`src/rtl/float_norm_arbiter.sv`:
```
// Round-robin arbiter feeding a shared leading-zero counter and normalizing shifter.
// Two-stage pipeline (S1 capture, S2 normalized result) sustains one result per cycle.

module float_naive_lzc #(
  parameter int WIDTH       = 24,
  parameter int OUTPUT_STEP = 1,
  parameter int OUTPUT_BIAS = 0,
  parameter int OUT_WIDTH   = $clog2(WIDTH + 1)
) (
  input  logic [WIDTH-1:0]     in_i,
  output logic [OUT_WIDTH-1:0] count_o
);

  int cnt;

  // The highest set bit is visited last, so it determines the count.
  always_comb begin
    cnt = WIDTH;
    for (int i = 0; i < WIDTH; i++) begin
      if (in_i[i]) cnt = WIDTH - 1 - i;
    end
    count_o = OUT_WIDTH'(cnt * OUTPUT_STEP + OUTPUT_BIAS);
  end

endmodule

module float_norm_arbiter #(
  parameter int NUM_REQ    = 4,
  parameter int MANT_WIDTH = 24,
  parameter int EXP_WIDTH  = 8,
  parameter int LZC_WIDTH  = $clog2(MANT_WIDTH + 1),
  parameter int ID_WIDTH   = $clog2(NUM_REQ)
) (
  input  logic                            clk,
  input  logic                            rst,
  input  logic [NUM_REQ-1:0]              req_valid,
  output logic [NUM_REQ-1:0]              req_ready,
  input  logic [NUM_REQ*MANT_WIDTH-1:0]   req_mant,
  input  logic [NUM_REQ*EXP_WIDTH-1:0]    req_exp,
  output logic                            out_valid,
  input  logic                            out_ready,
  output logic [ID_WIDTH-1:0]             out_id,
  output logic [MANT_WIDTH-1:0]           out_mant,
  output logic [EXP_WIDTH-1:0]            out_exp,
  output logic                            out_zero,
  output logic                            out_underflow
);

  localparam int CMP_WIDTH = (LZC_WIDTH > EXP_WIDTH) ? LZC_WIDTH : EXP_WIDTH;

  function automatic logic [ID_WIDTH-1:0] wrap_add(input logic [ID_WIDTH-1:0] a, input int k);
    int s;
    s = int'(a) + k;
    if (s >= NUM_REQ) s = s - NUM_REQ;
    return ID_WIDTH'(s);
  endfunction

  logic [ID_WIDTH-1:0]   ptr_q, ptr_d;
  logic                  s1_valid_q, s1_valid_d;
  logic [ID_WIDTH-1:0]   s1_id_q, s1_id_d;
  logic [MANT_WIDTH-1:0] s1_mant_q, s1_mant_d;
  logic [EXP_WIDTH-1:0]  s1_exp_q, s1_exp_d;
  logic                  s2_valid_q, s2_valid_d;
  logic [ID_WIDTH-1:0]   s2_id_q, s2_id_d;
  logic [MANT_WIDTH-1:0] s2_mant_q, s2_mant_d;
  logic [EXP_WIDTH-1:0]  s2_exp_q, s2_exp_d;
  logic                  s2_zero_q, s2_zero_d;
  logic                  s2_uf_q, s2_uf_d;

  logic                  grant_found;
  logic [ID_WIDTH-1:0]   grant_idx;
  logic                  s1_free, s2_free, accept, s1_move;
  logic [LZC_WIDTH-1:0]  lzc_n;
  logic [MANT_WIDTH-1:0] norm_mant;
  logic [EXP_WIDTH-1:0]  norm_exp;
  logic                  norm_zero, norm_uf;

  // Descending offsets so the requester closest to ptr overrides later finds.
  always_comb begin
    grant_found = 1'b0;
    grant_idx   = '0;
    for (int k = NUM_REQ - 1; k >= 0; k--) begin
      if (req_valid[wrap_add(ptr_q, k)]) begin
        grant_found = 1'b1;
        grant_idx   = wrap_add(ptr_q, k);
      end
    end
  end

  assign s2_free = !s2_valid_q | out_ready;
  assign s1_free = !s1_valid_q | s2_free;
  assign accept  = grant_found & s1_free & !rst;
  assign s1_move = s1_valid_q & s2_free;

  always_comb begin
    req_ready = '0;
    if (accept) req_ready[grant_idx] = 1'b1;
  end

  float_naive_lzc #(
    .WIDTH      (MANT_WIDTH),
    .OUTPUT_STEP(1),
    .OUTPUT_BIAS(0),
    .OUT_WIDTH  (LZC_WIDTH)
  ) u_lzc (
    .in_i   (s1_mant_q),
    .count_o(lzc_n)
  );

  // When the exponent cannot absorb the full shift, stop at exponent 0 and flag it.
  always_comb begin
    norm_mant = '0;
    norm_exp  = '0;
    norm_zero = 1'b0;
    norm_uf   = 1'b0;
    if (s1_mant_q == '0) begin
      norm_zero = 1'b1;
    end else if (CMP_WIDTH'(lzc_n) <= CMP_WIDTH'(s1_exp_q)) begin
      norm_mant = s1_mant_q << lzc_n;
      norm_exp  = s1_exp_q - EXP_WIDTH'(lzc_n);
    end else begin
      norm_mant = s1_mant_q << s1_exp_q;
      norm_uf   = 1'b1;
    end
  end

  always_comb begin
    ptr_d      = ptr_q;
    s1_valid_d = s1_valid_q;
    s1_id_d    = s1_id_q;
    s1_mant_d  = s1_mant_q;
    s1_exp_d   = s1_exp_q;
    s2_valid_d = s2_valid_q;
    s2_id_d    = s2_id_q;
    s2_mant_d  = s2_mant_q;
    s2_exp_d   = s2_exp_q;
    s2_zero_d  = s2_zero_q;
    s2_uf_d    = s2_uf_q;
    if (accept) begin
      ptr_d      = wrap_add(grant_idx, 1);
      s1_valid_d = 1'b1;
      s1_id_d    = grant_idx;
      s1_mant_d  = req_mant[int'(grant_idx)*MANT_WIDTH +: MANT_WIDTH];
      s1_exp_d   = req_exp[int'(grant_idx)*EXP_WIDTH +: EXP_WIDTH];
    end else if (s1_move) begin
      s1_valid_d = 1'b0;
    end
    if (s1_move) begin
      s2_valid_d = 1'b1;
      s2_id_d    = s1_id_q;
      s2_mant_d  = norm_mant;
      s2_exp_d   = norm_exp;
      s2_zero_d  = norm_zero;
      s2_uf_d    = norm_uf;
    end else if (s2_valid_q && out_ready) begin
      s2_valid_d = 1'b0;
    end
  end

  always_ff @(posedge clk) begin
    if (rst) begin
      ptr_q      <= '0;
      s1_valid_q <= 1'b0;
      s1_id_q    <= '0;
      s1_mant_q  <= '0;
      s1_exp_q   <= '0;
      s2_valid_q <= 1'b0;
      s2_id_q    <= '0;
      s2_mant_q  <= '0;
      s2_exp_q   <= '0;
      s2_zero_q  <= 1'b0;
      s2_uf_q    <= 1'b0;
    end else begin
      ptr_q      <= ptr_d;
      s1_valid_q <= s1_valid_d;
      s1_id_q    <= s1_id_d;
      s1_mant_q  <= s1_mant_d;
      s1_exp_q   <= s1_exp_d;
      s2_valid_q <= s2_valid_d;
      s2_id_q    <= s2_id_d;
      s2_mant_q  <= s2_mant_d;
      s2_exp_q   <= s2_exp_d;
      s2_zero_q  <= s2_zero_d;
      s2_uf_q    <= s2_uf_d;
    end
  end

  assign out_valid     = s2_valid_q;
  assign out_id        = s2_id_q;
  assign out_mant      = s2_mant_q;
  assign out_exp       = s2_exp_q;
  assign out_zero      = s2_zero_q;
  assign out_underflow = s2_uf_q;

endmodule

```
`config.mk`:
```
export PLATFORM = ihp-sg13g2
export DESIGN_NAME = float_norm_arbiter
export DESIGN_NICKNAME = d
export VERILOG_FILES = /design/src/rtl/float_norm_arbiter.sv
export SDC_FILE = /design/constraint.sdc
export NUM_CORES = 1
export LEC_CHECK = 0
export BUFFER_PORTS_ARGS = -buffer_cell sg13g2_buf_2
export CORE_MARGIN = 35
export CORE_UTILIZATION = 35
export DETAILED_ROUTE_END_ITERATION = 8
export MAX_ROUTING_LAYER = Metal4
export PLACE_DENSITY = 0.65
export SYNTH_ARGS = -nofsm -noshare
export SYNTH_HDL_FRONTEND = slang
export SYNTH_SLANG_ARGS = --single-unit
```
`constraint.sdc`:
```
create_clock -name clk -period 3.8 [get_ports clk]
set_input_delay 0.76 -clock clk [delete_from_list [all_inputs] [get_ports clk]]
set_output_delay 0.76 -clock clk [all_outputs]
set_load 0.02 [all_outputs]
```
# After elaboration in Yosys (flattened, before gate mapping)
# Index checks and enable logic that the tools add are counted.
[word_totals]
out_inout_bits = 41
ff_bits = 74
[classes]
n_reduce_logical = 8
mux = 59
multipliers = 1
add_sub_neg = 10
n_bitwise = 5
magnitude_cmp = 12
n_shift = 4
[ops]
columns = ["cell", "n"]
rows = [
  ["$shiftx 96x8->24", 1],
  ["$mux 5", 16],
  ["$mux 24", 2],
  ["$mux 4", 9],
  ["$shiftx 32x6->8", 1],
  ["$logic_not 24->1", 1],
  ["$shl 24x5->24", 1],
  ["$shl 24x8->24", 1],
  ["$mux 2", 9],
  ["$mux 1", 16],
  ["$mux 8", 2],
  ["$lt 2x3->1 const B", 5],
  ["$ge 3x3->1 const B", 4],
  ["$sub 2x1->2 const B", 5],
  ["$bmux 1 s2", 4],
  ["$le 5x8->1", 1],
  ["$sub 8x5->8", 1],
  ["$add 2x1->3 const B", 2],
  ["$add 2x2->3 const B", 2],
  ["$mul 2x2->4 const B", 1],
  ["$reduce_bool 2->1", 2],
  ["$and 1x1->1", 3],
  ["$ge 2x3->1 const B", 1],
  ["$logic_not 1->1", 3],
  ["4 further kinds", 6],
]

# Logic depth before layout (Yosys ltp)
# Gate-level depths: netlist (run 1).
[logic_depth]
ltp_word = 27
ltp_mapped = 18
depth_no_buf = 12

# Hierarchy
# Synthesis (run 1) repeated with hierarchy kept, for this count alone.
[hier_totals]
hier_cells = 647
area_unflattened_um2 = 10869.3
[by_module_without_submodules]
columns = ["mod", "cells_each", "instances", "seq_area_each_um2", "area_per_inst_um2"]
rows = [
  ["float_norm_arbiter", 597, 1, 3625.2, 10403.0],
  ["float_naive_lzc", 50, 1, 0.0, 466.3],
]

# Worst setup path after synthesis (run 1)
# No wires, ideal clock.
[synth_path]
path_kind = "input to output"
startpoint = "in req_valid[0]"
endpoint = "out req_ready[1]"
n_path_buf = 1
stages = 6
t_required_ns = 3.040
slack_ns = 1.096
t_arrival_ns = 1.944
cell_sequence = "nand2b_1 a21oi_1 nor3_1 buf_1 nand2_1 nor2b_1"
[synth_between]
elab_chain_len = 11
word_cells_on_any_way = 24
cone_classes = "2 x order compare; 19 x mux; 2 x bitwise; 1 x reduce/logical"
[synth_rtl]
columns = ["item", "line_no", "source"]
rows = [
  ["start: declaration", "36", "input logic [NUM_REQ-1:0] req_valid,"],
  ["$bmux 1 s2", "83", "if (req_valid[wrap_add(ptr_q, k)]) begin"],
  ["$mux 1 (not written as such)", "83", ""],
  ["$mux 2 (4 in a row)", "83", ""],
  ["$lt 2x3->1 (not written as such) or $ge 2x1->1 (tied branches)", "97", "if (accept) req_ready[grant_idx] = 1'b1;"],
  ["$logic_and 1x1->1 (not written as such)", "97", ""],
  ["$mux 1 (not written as such)", "97", ""],
  ["$demux 1 s2", "97", ""],
  ["$mux 4 *", "97", ""],
  ["end: declaration", "37", "output logic [NUM_REQ-1:0] req_ready,"],
]
# Mark *: on every way between the ends. The rest lies on a longest branch, timed or not. The select of a mux whose other input is x is not followed.

# Final worst setup path (run 1)
[layout_path]
startpoint = "reg s1_mant_q[2]"
endpoint = "reg s2_mant_q[20] (netlist: out_mant[20])"
[layout_between]
elab_chain_len = 25
word_cells_on_any_way = 28
cone_classes = "1 x order compare; 2 x shift; 24 x mux; 1 x reduce/logical"
[layout_rtl]
columns = ["item", "line_no", "source"]
rows = [
  ["start: declaration", "61", "logic [MANT_WIDTH-1:0] s1_mant_q, s1_mant_d;"],
  ["start signal: assignment", "177", "s1_mant_q <= s1_mant_d;"],
  ["$mux 4 (6 in a row)", "20", "if (in_i[i]) cnt = WIDTH - 1 - i;"],
  ["$mux 5 (16 in a row)", "20", ""],
  ["$le 5x8->1 or $shl 24x5->24 (tied branches)", "118, 119", ""],
  ["$mux 24", "118", "end else if (CMP_WIDTH'(lzc_n) <= CMP_WIDTH'(s1_exp_q)) begin"],
  ["$mux 24 *", "116", "if (s1_mant_q == '0) begin"],
  ["end signal: assignment", "181", "s2_mant_q <= s2_mant_d;"],
  ["end: declaration", "65", "logic [MANT_WIDTH-1:0] s2_mant_q, s2_mant_d;"],
]
# Mark *: on every way between the ends. The rest lies on a longest branch, timed or not.
# A chain may end at the register's enable or synchronous reset.

==> impl_results.md, run 1 <==
- Hold Path Class: reg2reg
- Seq/Total Area, Yosys: 0.336
- Fin. Hold Viols: 0
- Most common cell in the synthesized netlist: dfrbpq_1
- Avg WL per Cell: approximately 32 um
- Num Clock Sinks: 74
- Synth warn: 1
- CTS max path bufs: 2
- Critical path launch point type: flop
- Nets: between 1000 and 1500
- Fill count: ~1800
- Post-synth top area share: 0.336
- PwrDens: roughly 260 nW/um^2
- Worst clock skew: about 0.012 ns
- Vias/cell: about 5.9
- Setup crit end kind: flop
- Max VDD drop: about 4.0 mV
- Clock slew at reported path FFs: ~0.030 ns
- Final min period: 2.93 ns
- Final setup viols: 0
- Router iterations before antenna repair: 4
- Total congestion overflow: 0
- Worst EP required: around 4.0 ns
- Max FO, Critical Path: 8
- CTS tree: done
- Starting Density: 0.362
- Post-CTS Hold Fix Bufs: 0
- # Max-Cap Violations: 0
- Inst Count DP: 881
- RSZ-0062 raised after global routing: false
- Synth cell count leaders: dfrbpq_1, nand2_1, o21ai_1, mux4_1, a21oi_1
- Input/output buffers: 175
- Post-CTS Setup Inserts: 0
- Worst Path Class, Setup: reg2reg
- Vias: around 5400
- Max-fanout violation count: 1
- Initial antenna violation count: 0
- Leak: 1.10 uW
- Clock root cell: buf_8
- Place WS: between 0.9 and 1 ns
- Outcome: finished, violations left
- CTS Buf Count: 17
- Final Max Tran Viols: 0
- Post-DRT Antenna Nets: 0
- DRC: 0
- Syn avg cell area: around 17 sq um
- Failing checks: fanout limit
- Synth Register Bits: 74
- Post-synth cell types: 40
- Drt initial violations: just over 200
- Dominant register cell in the synthesized netlist: dfrbpq_1
- Fin util: 0.450
- Tap cells: 0
- Dpl hpwl: ~25000 um
- Mapped Area: 10800 sq um
- Final wirelength: roughly 29000 um
- Layout area overhead: 24.4%
- PostCTS Resize Cnt: 0
- WP data arrival: just over 3 ns
- Die X: ~250 um
- Placer congestion estimate: approximately 0.76
- Post-synth top area cell: dfrbpq_1
- Vias in the first global route: 5975
- Largest net degree at the start of global routing: 17
- Fin cells: around 900
- Ports: between 150 and 200
- Global-route wire length before repair: 42200 um
- Die footprint: 60300 sq um
- Total core area: about 30000 sq um
- Setup ws final: between 0.8 and 0.9 ns
- Achievable Freq: approximately 340 MHz
- Setup TNS: 0 ns
- Number of inserted diodes: 0
- H-tree depth: 4
- Top post-synthesis cells by area: dfrbpq_1, mux4_1, o21ai_1, nand2_1, a21oi_1
- Placement Cell Area: about 13000 sq um
- FP Rows: 45
- Share of layout cells above drive strength 1: 0.235
- Worst-skew pair later-pin latency: around 0.30 ns
- Die height: ~250 um
- Worst-Margin Slew: between 0.4 and 0.5 ns
- Final Cycle Share: 0.770
- Slew Limit Headroom: 0.812
- Post-route cell area: roughly 13000 sq um
- Total GRT Usage: 0.0849
- Post-Syn Instances: 637
-- final timing paths --
path                              from  cells past startpoint  slack, ns                         to
max          s1_mant_q[2]$_SDFFE_PP0P_                     15       0.87  out_mant[20]$_SDFFE_PP0P_
min          out_mant[12]$_SDFFE_PP0P_                      2       0.29  out_mant[12]$_SDFFE_PP0P_
max reg2reg  s1_mant_q[2]$_SDFFE_PP0P_                     15       0.87  out_mant[20]$_SDFFE_PP0P_
min reg2reg  out_mant[12]$_SDFFE_PP0P_                      2       0.29  out_mant[12]$_SDFFE_PP0P_
-- flip-flops by register name, summed over array words and instances (netlist names) --
register       cells
out_mant          24
s1_mant_q         24
out_exp            8
s1_exp_q           8
out_id             2
ptr_q              2
s1_id_q            2
out_underflow      1
out_valid          1
out_zero           1
s1_valid_q         1
-- report_power, final --
| part | internal, uW | total (uW) | switching (uW) |
|---|---|---|---|
| sequential | 1220 | 1290 | 69.6 |
| combinational | 695 | 1350 | 655 |
| clock | 634 | 896 | 261 |
| total | 2550 | 3540 | 985 |
-- cell type report --
cell class / count / area (sq um) / share of cell area
clock buffer: 17 / 749 / 0.0558
tie: 74 / 537 / 0.0400
timing repair buffer: 243 / 2080 / 0.155
clock inverter: 6 / 32.7 / 0.00243
sequential: 74 / 3630 / 0.270
multi-input combinational: 468 / 6270 / 0.467
inverter: 22 / 122 / 0.00906
-- per-layer routing --
layer	global-route usage	part of all wire	wire (um)	vias to the layer above
Metal1	-	-	-	2893
Metal2	0.122	0.44	12600	2417
Metal3	0.123	0.55	15900	42
Metal4	0	0.010	288	0
Metal5	-	0	0	-
-- per-stage QoR --
step | hold slack [ns] | power (uW)
after floorplan | 0.274 | 2400
after global placement | 0.281 | 2640
after detailed placement | 0.290 | 2650
after CTS | 0.297 | 3560
after global routing | 0.315 | 3710
final | 0.293 | 3540
-- layout by cell type (no fill, tap or decap), drive strengths merged --
cell type / count
buf: 260
dfrbpq: 74
tiehi: 74
nand2: 73
o21ai: 57
mux4: 56
a21oi: 53
nor2: 46
inv: 28
a22oi: 23
nor3: 23
a21o: 22
mux2: 21
nand3: 14
nor4: 11
nand2b: 10
nor2b: 10
xnor2: 8
or3: 7
or2: 7
a221oi: 7
or4: 7
and2: 6
nand4: 2
and3: 2
xor2: 2
and4: 1
-- kinds of logic (layout without fill, tap and decap cells) --
logic type      count (synthesis)  after routing  synth area share
simple gates                  219            219             0.181
compound gates                162            162             0.153
buf+inv                        94            288            0.0816
mux                            77             77             0.234
flops                          74             74             0.336
xor+xnor                       10             10            0.0135
other cells                     1             74          0.000673
-- critical path, stage by stage (launching register included) --
cell      delay (ns)
dfrbpq_1        0.21
buf_1           0.16
nor4_2          0.23
nor2b_1         0.09
o21ai_1         0.21
xnor2_1         0.19
nand2_2         0.09
or4_2           0.24
and4_1          0.13
nor2_1          0.28
buf_1           0.29
inv_2           0.07
buf_1           0.18
mux2_1          0.19
and3_1          0.10
or3_1           0.14
Power figures use the tool's default switching activity.
==> inputs of run 2 (changes only) <==
- PLACE_DENSITY: 0.65 -> 0.67
- clock period: 3.8 -> 2.5 ns (I/O delays scaled with it)
==> run 2 against run 1 <==
  * Sequential power grew 53%
  * Combinational power grew 59%
  * The run still ends with fanout limit unresolved
  * Wire length grew 4.8%
  * Largest cell class unchanged
  * Non-clock buffer count grew 26
  * Utilization grew 0.87 points
  * Worst hold slack lost 0.00069 ns
  * Sequential share of layout area shrank 0.49 points
==> impl_results.md, run 2 (synthesis gave the netlist of run 1 again) <==
- CTS Buf Count: 17 (unchanged)
- Die X: 246 um (unchanged)
- Final min period: 2.47 ns (-0.460 ns)
- Failing checks: fanout limit
- Die footprint: 60300 sq um (unchanged)
- Setup crit end kind: flop
- Hold Crit Depth: 2 (unchanged)
- Initial antenna violation count: 0 (unchanged)
- Inst Count DP: 903 (+2.5%)
- Clock slew at reported path FFs: 0.03 ns (about the same)
- Worst-Margin Slew: 0.389 ns (-0.0820 ns)
- WP data arrival: 2.65 ns (-0.46 ns)
- Hold Path Class: reg2reg
- Worst clock skew: 0.0150 ns (+0.00332 ns)
- Slew Limit Headroom: 0.845 (+0.0327)
- Final wirelength: 30100 um (+4.8%)
- Fin. Hold Viols: 0 (unchanged)
- Worst EP required: 2.69 ns (-1.29 ns)
- Num Clock Sinks: 74 (unchanged)
- Dpl hpwl: 25300 um (+2.9%)
- Die height: 246 um (unchanged)
- Max VDD drop: 3.54 mV (-12%)
- Number of inserted diodes: 0 (unchanged)
- H-tree depth: 4 (unchanged)
- Total GRT Usage: 0.0881 (+0.00318)
- Min-Delay Endpoint: out_exp[5]$_SDFFE_PP0P_
- Global-route wire length before repair: 43700 um (+3.6%)
- Final Cycle Share: 0.987 (+0.217)
- PwrDens: 402 nW/um^2 (+53%)
- Avg WL per Cell: 32.3 um (+1.9%)
- CTS tree: done
- Layout area overhead: 26.8%
- Leak: 1.09 uW (-1.1%)
- Final Max Tran Viols: 0 (unchanged)
- Vias/cell: 6.01 (+1.5%)
- FP Rows: 45 (unchanged)
- Worst Path Class, Setup: reg2reg
- Nets: 1061 (+2.5%)
- Clock root cell: buf_8
- Starting Density: 0.362 (unchanged)
- CTS max path bufs: 2 (unchanged)
- # Max-Cap Violations: 0 (unchanged)
- Max-fanout violation count: 1 (unchanged)
- Input/output buffers: 175 (unchanged)
- Vias in the first global route: 6020 (+0.75%)
- Drt initial violations: 193 (-4.9%)
- Reg2reg path depth: 14 (-1)
- R2R Setup Slk: 0.03 ns (-0.84 ns)
- Critical path launch point type: flop
- Critical R2R Launch: s1_mant_q[8]$_SDFFE_PP0P_
- DRC: 0 (unchanged)
- Outcome: finished, violations left
- Total core area: 29800 sq um (unchanged)
- Placer congestion estimate: 0.761 (-0.16%)
- Most common cell after layout, fill and taps aside: buf_2
- Total congestion overflow: 0 (unchanged)
- Final setup viols: 0 (unchanged)
- Final hold slack: 0.292 ns (-0.000692 ns)
- Min-delay src: out_exp[5]$_SDFFE_PP0P_
- Post-CTS Hold Fix Bufs: 0 (unchanged)
- Share of layout cells above drive strength 1: 0.243 (+0.00850)
- Achievable Freq: 405 MHz (+19%)
- FF-to-FF End: out_mant[17]$_SDFFE_PP0P_
- Tap cells: 0 (unchanged)
- Max FO, Critical Path: 8 (unchanged)
- Vias: 5586 (+4.4%)
- Largest net degree at the start of global routing: 17 (unchanged)
- Router iterations before antenna repair: 4 (unchanged)
- Ports: 176 (unchanged)
- Fin cells: 930 (+2.9%)
- Post-DRT Antenna Nets: 0 (unchanged)
- Worst-skew pair later-pin latency: 0.30 ns (about the same)
- Most frequent cells in the layout: buf_2, buf_1, tiehi, dfrbpq_1, nand2_1
## run 2: cell types whose count changed in the layout (fill, tap and decap cells not counted)
cell | before | now
mux2_1 | 18 | 17
dfrbpq_2 | 0 | 2
buf_8 | 1 | 4
nor2_1 | 45 | 44
mux2_2 | 3 | 4
buf_2 | 175 | 182
dfrbpq_1 | 74 | 72
buf_1 | 68 | 84
nor2_2 | 1 | 2
## run 2: power by group
part,switching [uW],internal (uW),total (uW)
Clock,408,964,1370
Combinational,1030,1120,2140
Sequential,125,1860,1980
Total,1560,3940,5500
## run 2: routing by layer
metal   wire length, um  global-route usage  part of all wire
Metal5                0                   -                 0
Metal4              559                   0             0.019
Metal3            15700               0.121              0.52
Metal2            13800               0.134              0.46
## run 2: area by class of cell
class	count	area [sq um]
Clock inverter	6	32.7
Multi-Input combinational cell	468	6280
Fill cell	1779	16100
Clock buffer	17	749
Tie cell	74	537
Timing Repair Buffer	269	2330
Sequential cell	74	3630
Inverter	22	122
## run 2: worst max-delay path by stage
stage	start	to	slack, ns	depth (start not counted)
after floorplan	s1_mant_q[19]$_SDFFE_PP0P_	out_mant[22]$_SDFFE_PP0P_	0.16	16
after global placement	s1_mant_q[11]$_SDFFE_PP0P_	out_mant[9]$_SDFFE_PP0P_	0.06	14
after detailed placement	s1_mant_q[11]$_SDFFE_PP0P_	out_mant[17]$_SDFFE_PP0P_	0.002	15
after CTS	s1_mant_q[8]$_SDFFE_PP0P_	out_mant[9]$_SDFFE_PP0P_	0.007	13
after global routing	s1_mant_q[8]$_SDFFE_PP0P_	out_mant[17]$_SDFFE_PP0P_	-0.007	14
final	s1_mant_q[8]$_SDFFE_PP0P_	out_mant[17]$_SDFFE_PP0P_	0.03	14
## run 2: worst max-delay path, cell delays in order, from the launching register on
cell and delay, ns:
dfrbpq_1 0.25, or4_1 0.23, a221oi_1 0.14, nor4_2 0.10
o21ai_1 0.10, nand3_1 0.15, or4_2 0.29, and4_1 0.13
nor2_1 0.15, buf_8 0.15, buf_2 0.14, mux4_1 0.26
a21o_1 0.12, a221oi_1 0.10, nor2_1 0.06
## run 2: what timing repair did
action                     in CTS  in global routing
setup buffers                   0                  4
gates resized for setup         2                  7
pin swaps                       0                  2
setup endpoints to repair       3                 16
## run 2: stage by stage
step / total power [uW] / setup WS (ns) / setup TNS, ns / cell area (sq um) / utilization
floorplan: 3650 / 0.162 / 0 / 11300 / -
global placement: 4070 / 0.0629 / 0 / 12800 / 0.431
detailed placement: 4100 / 0.00247 / 0 / 12800 / 0.431
CTS: 5500 / 0.00661 / 0 / 13600 / 0.458
global route: 5760 / -0.00666 / -0.00933 / 13700 / 0.459
finish: 5500 / 0.0325 / 0 / 13700 / 0.459
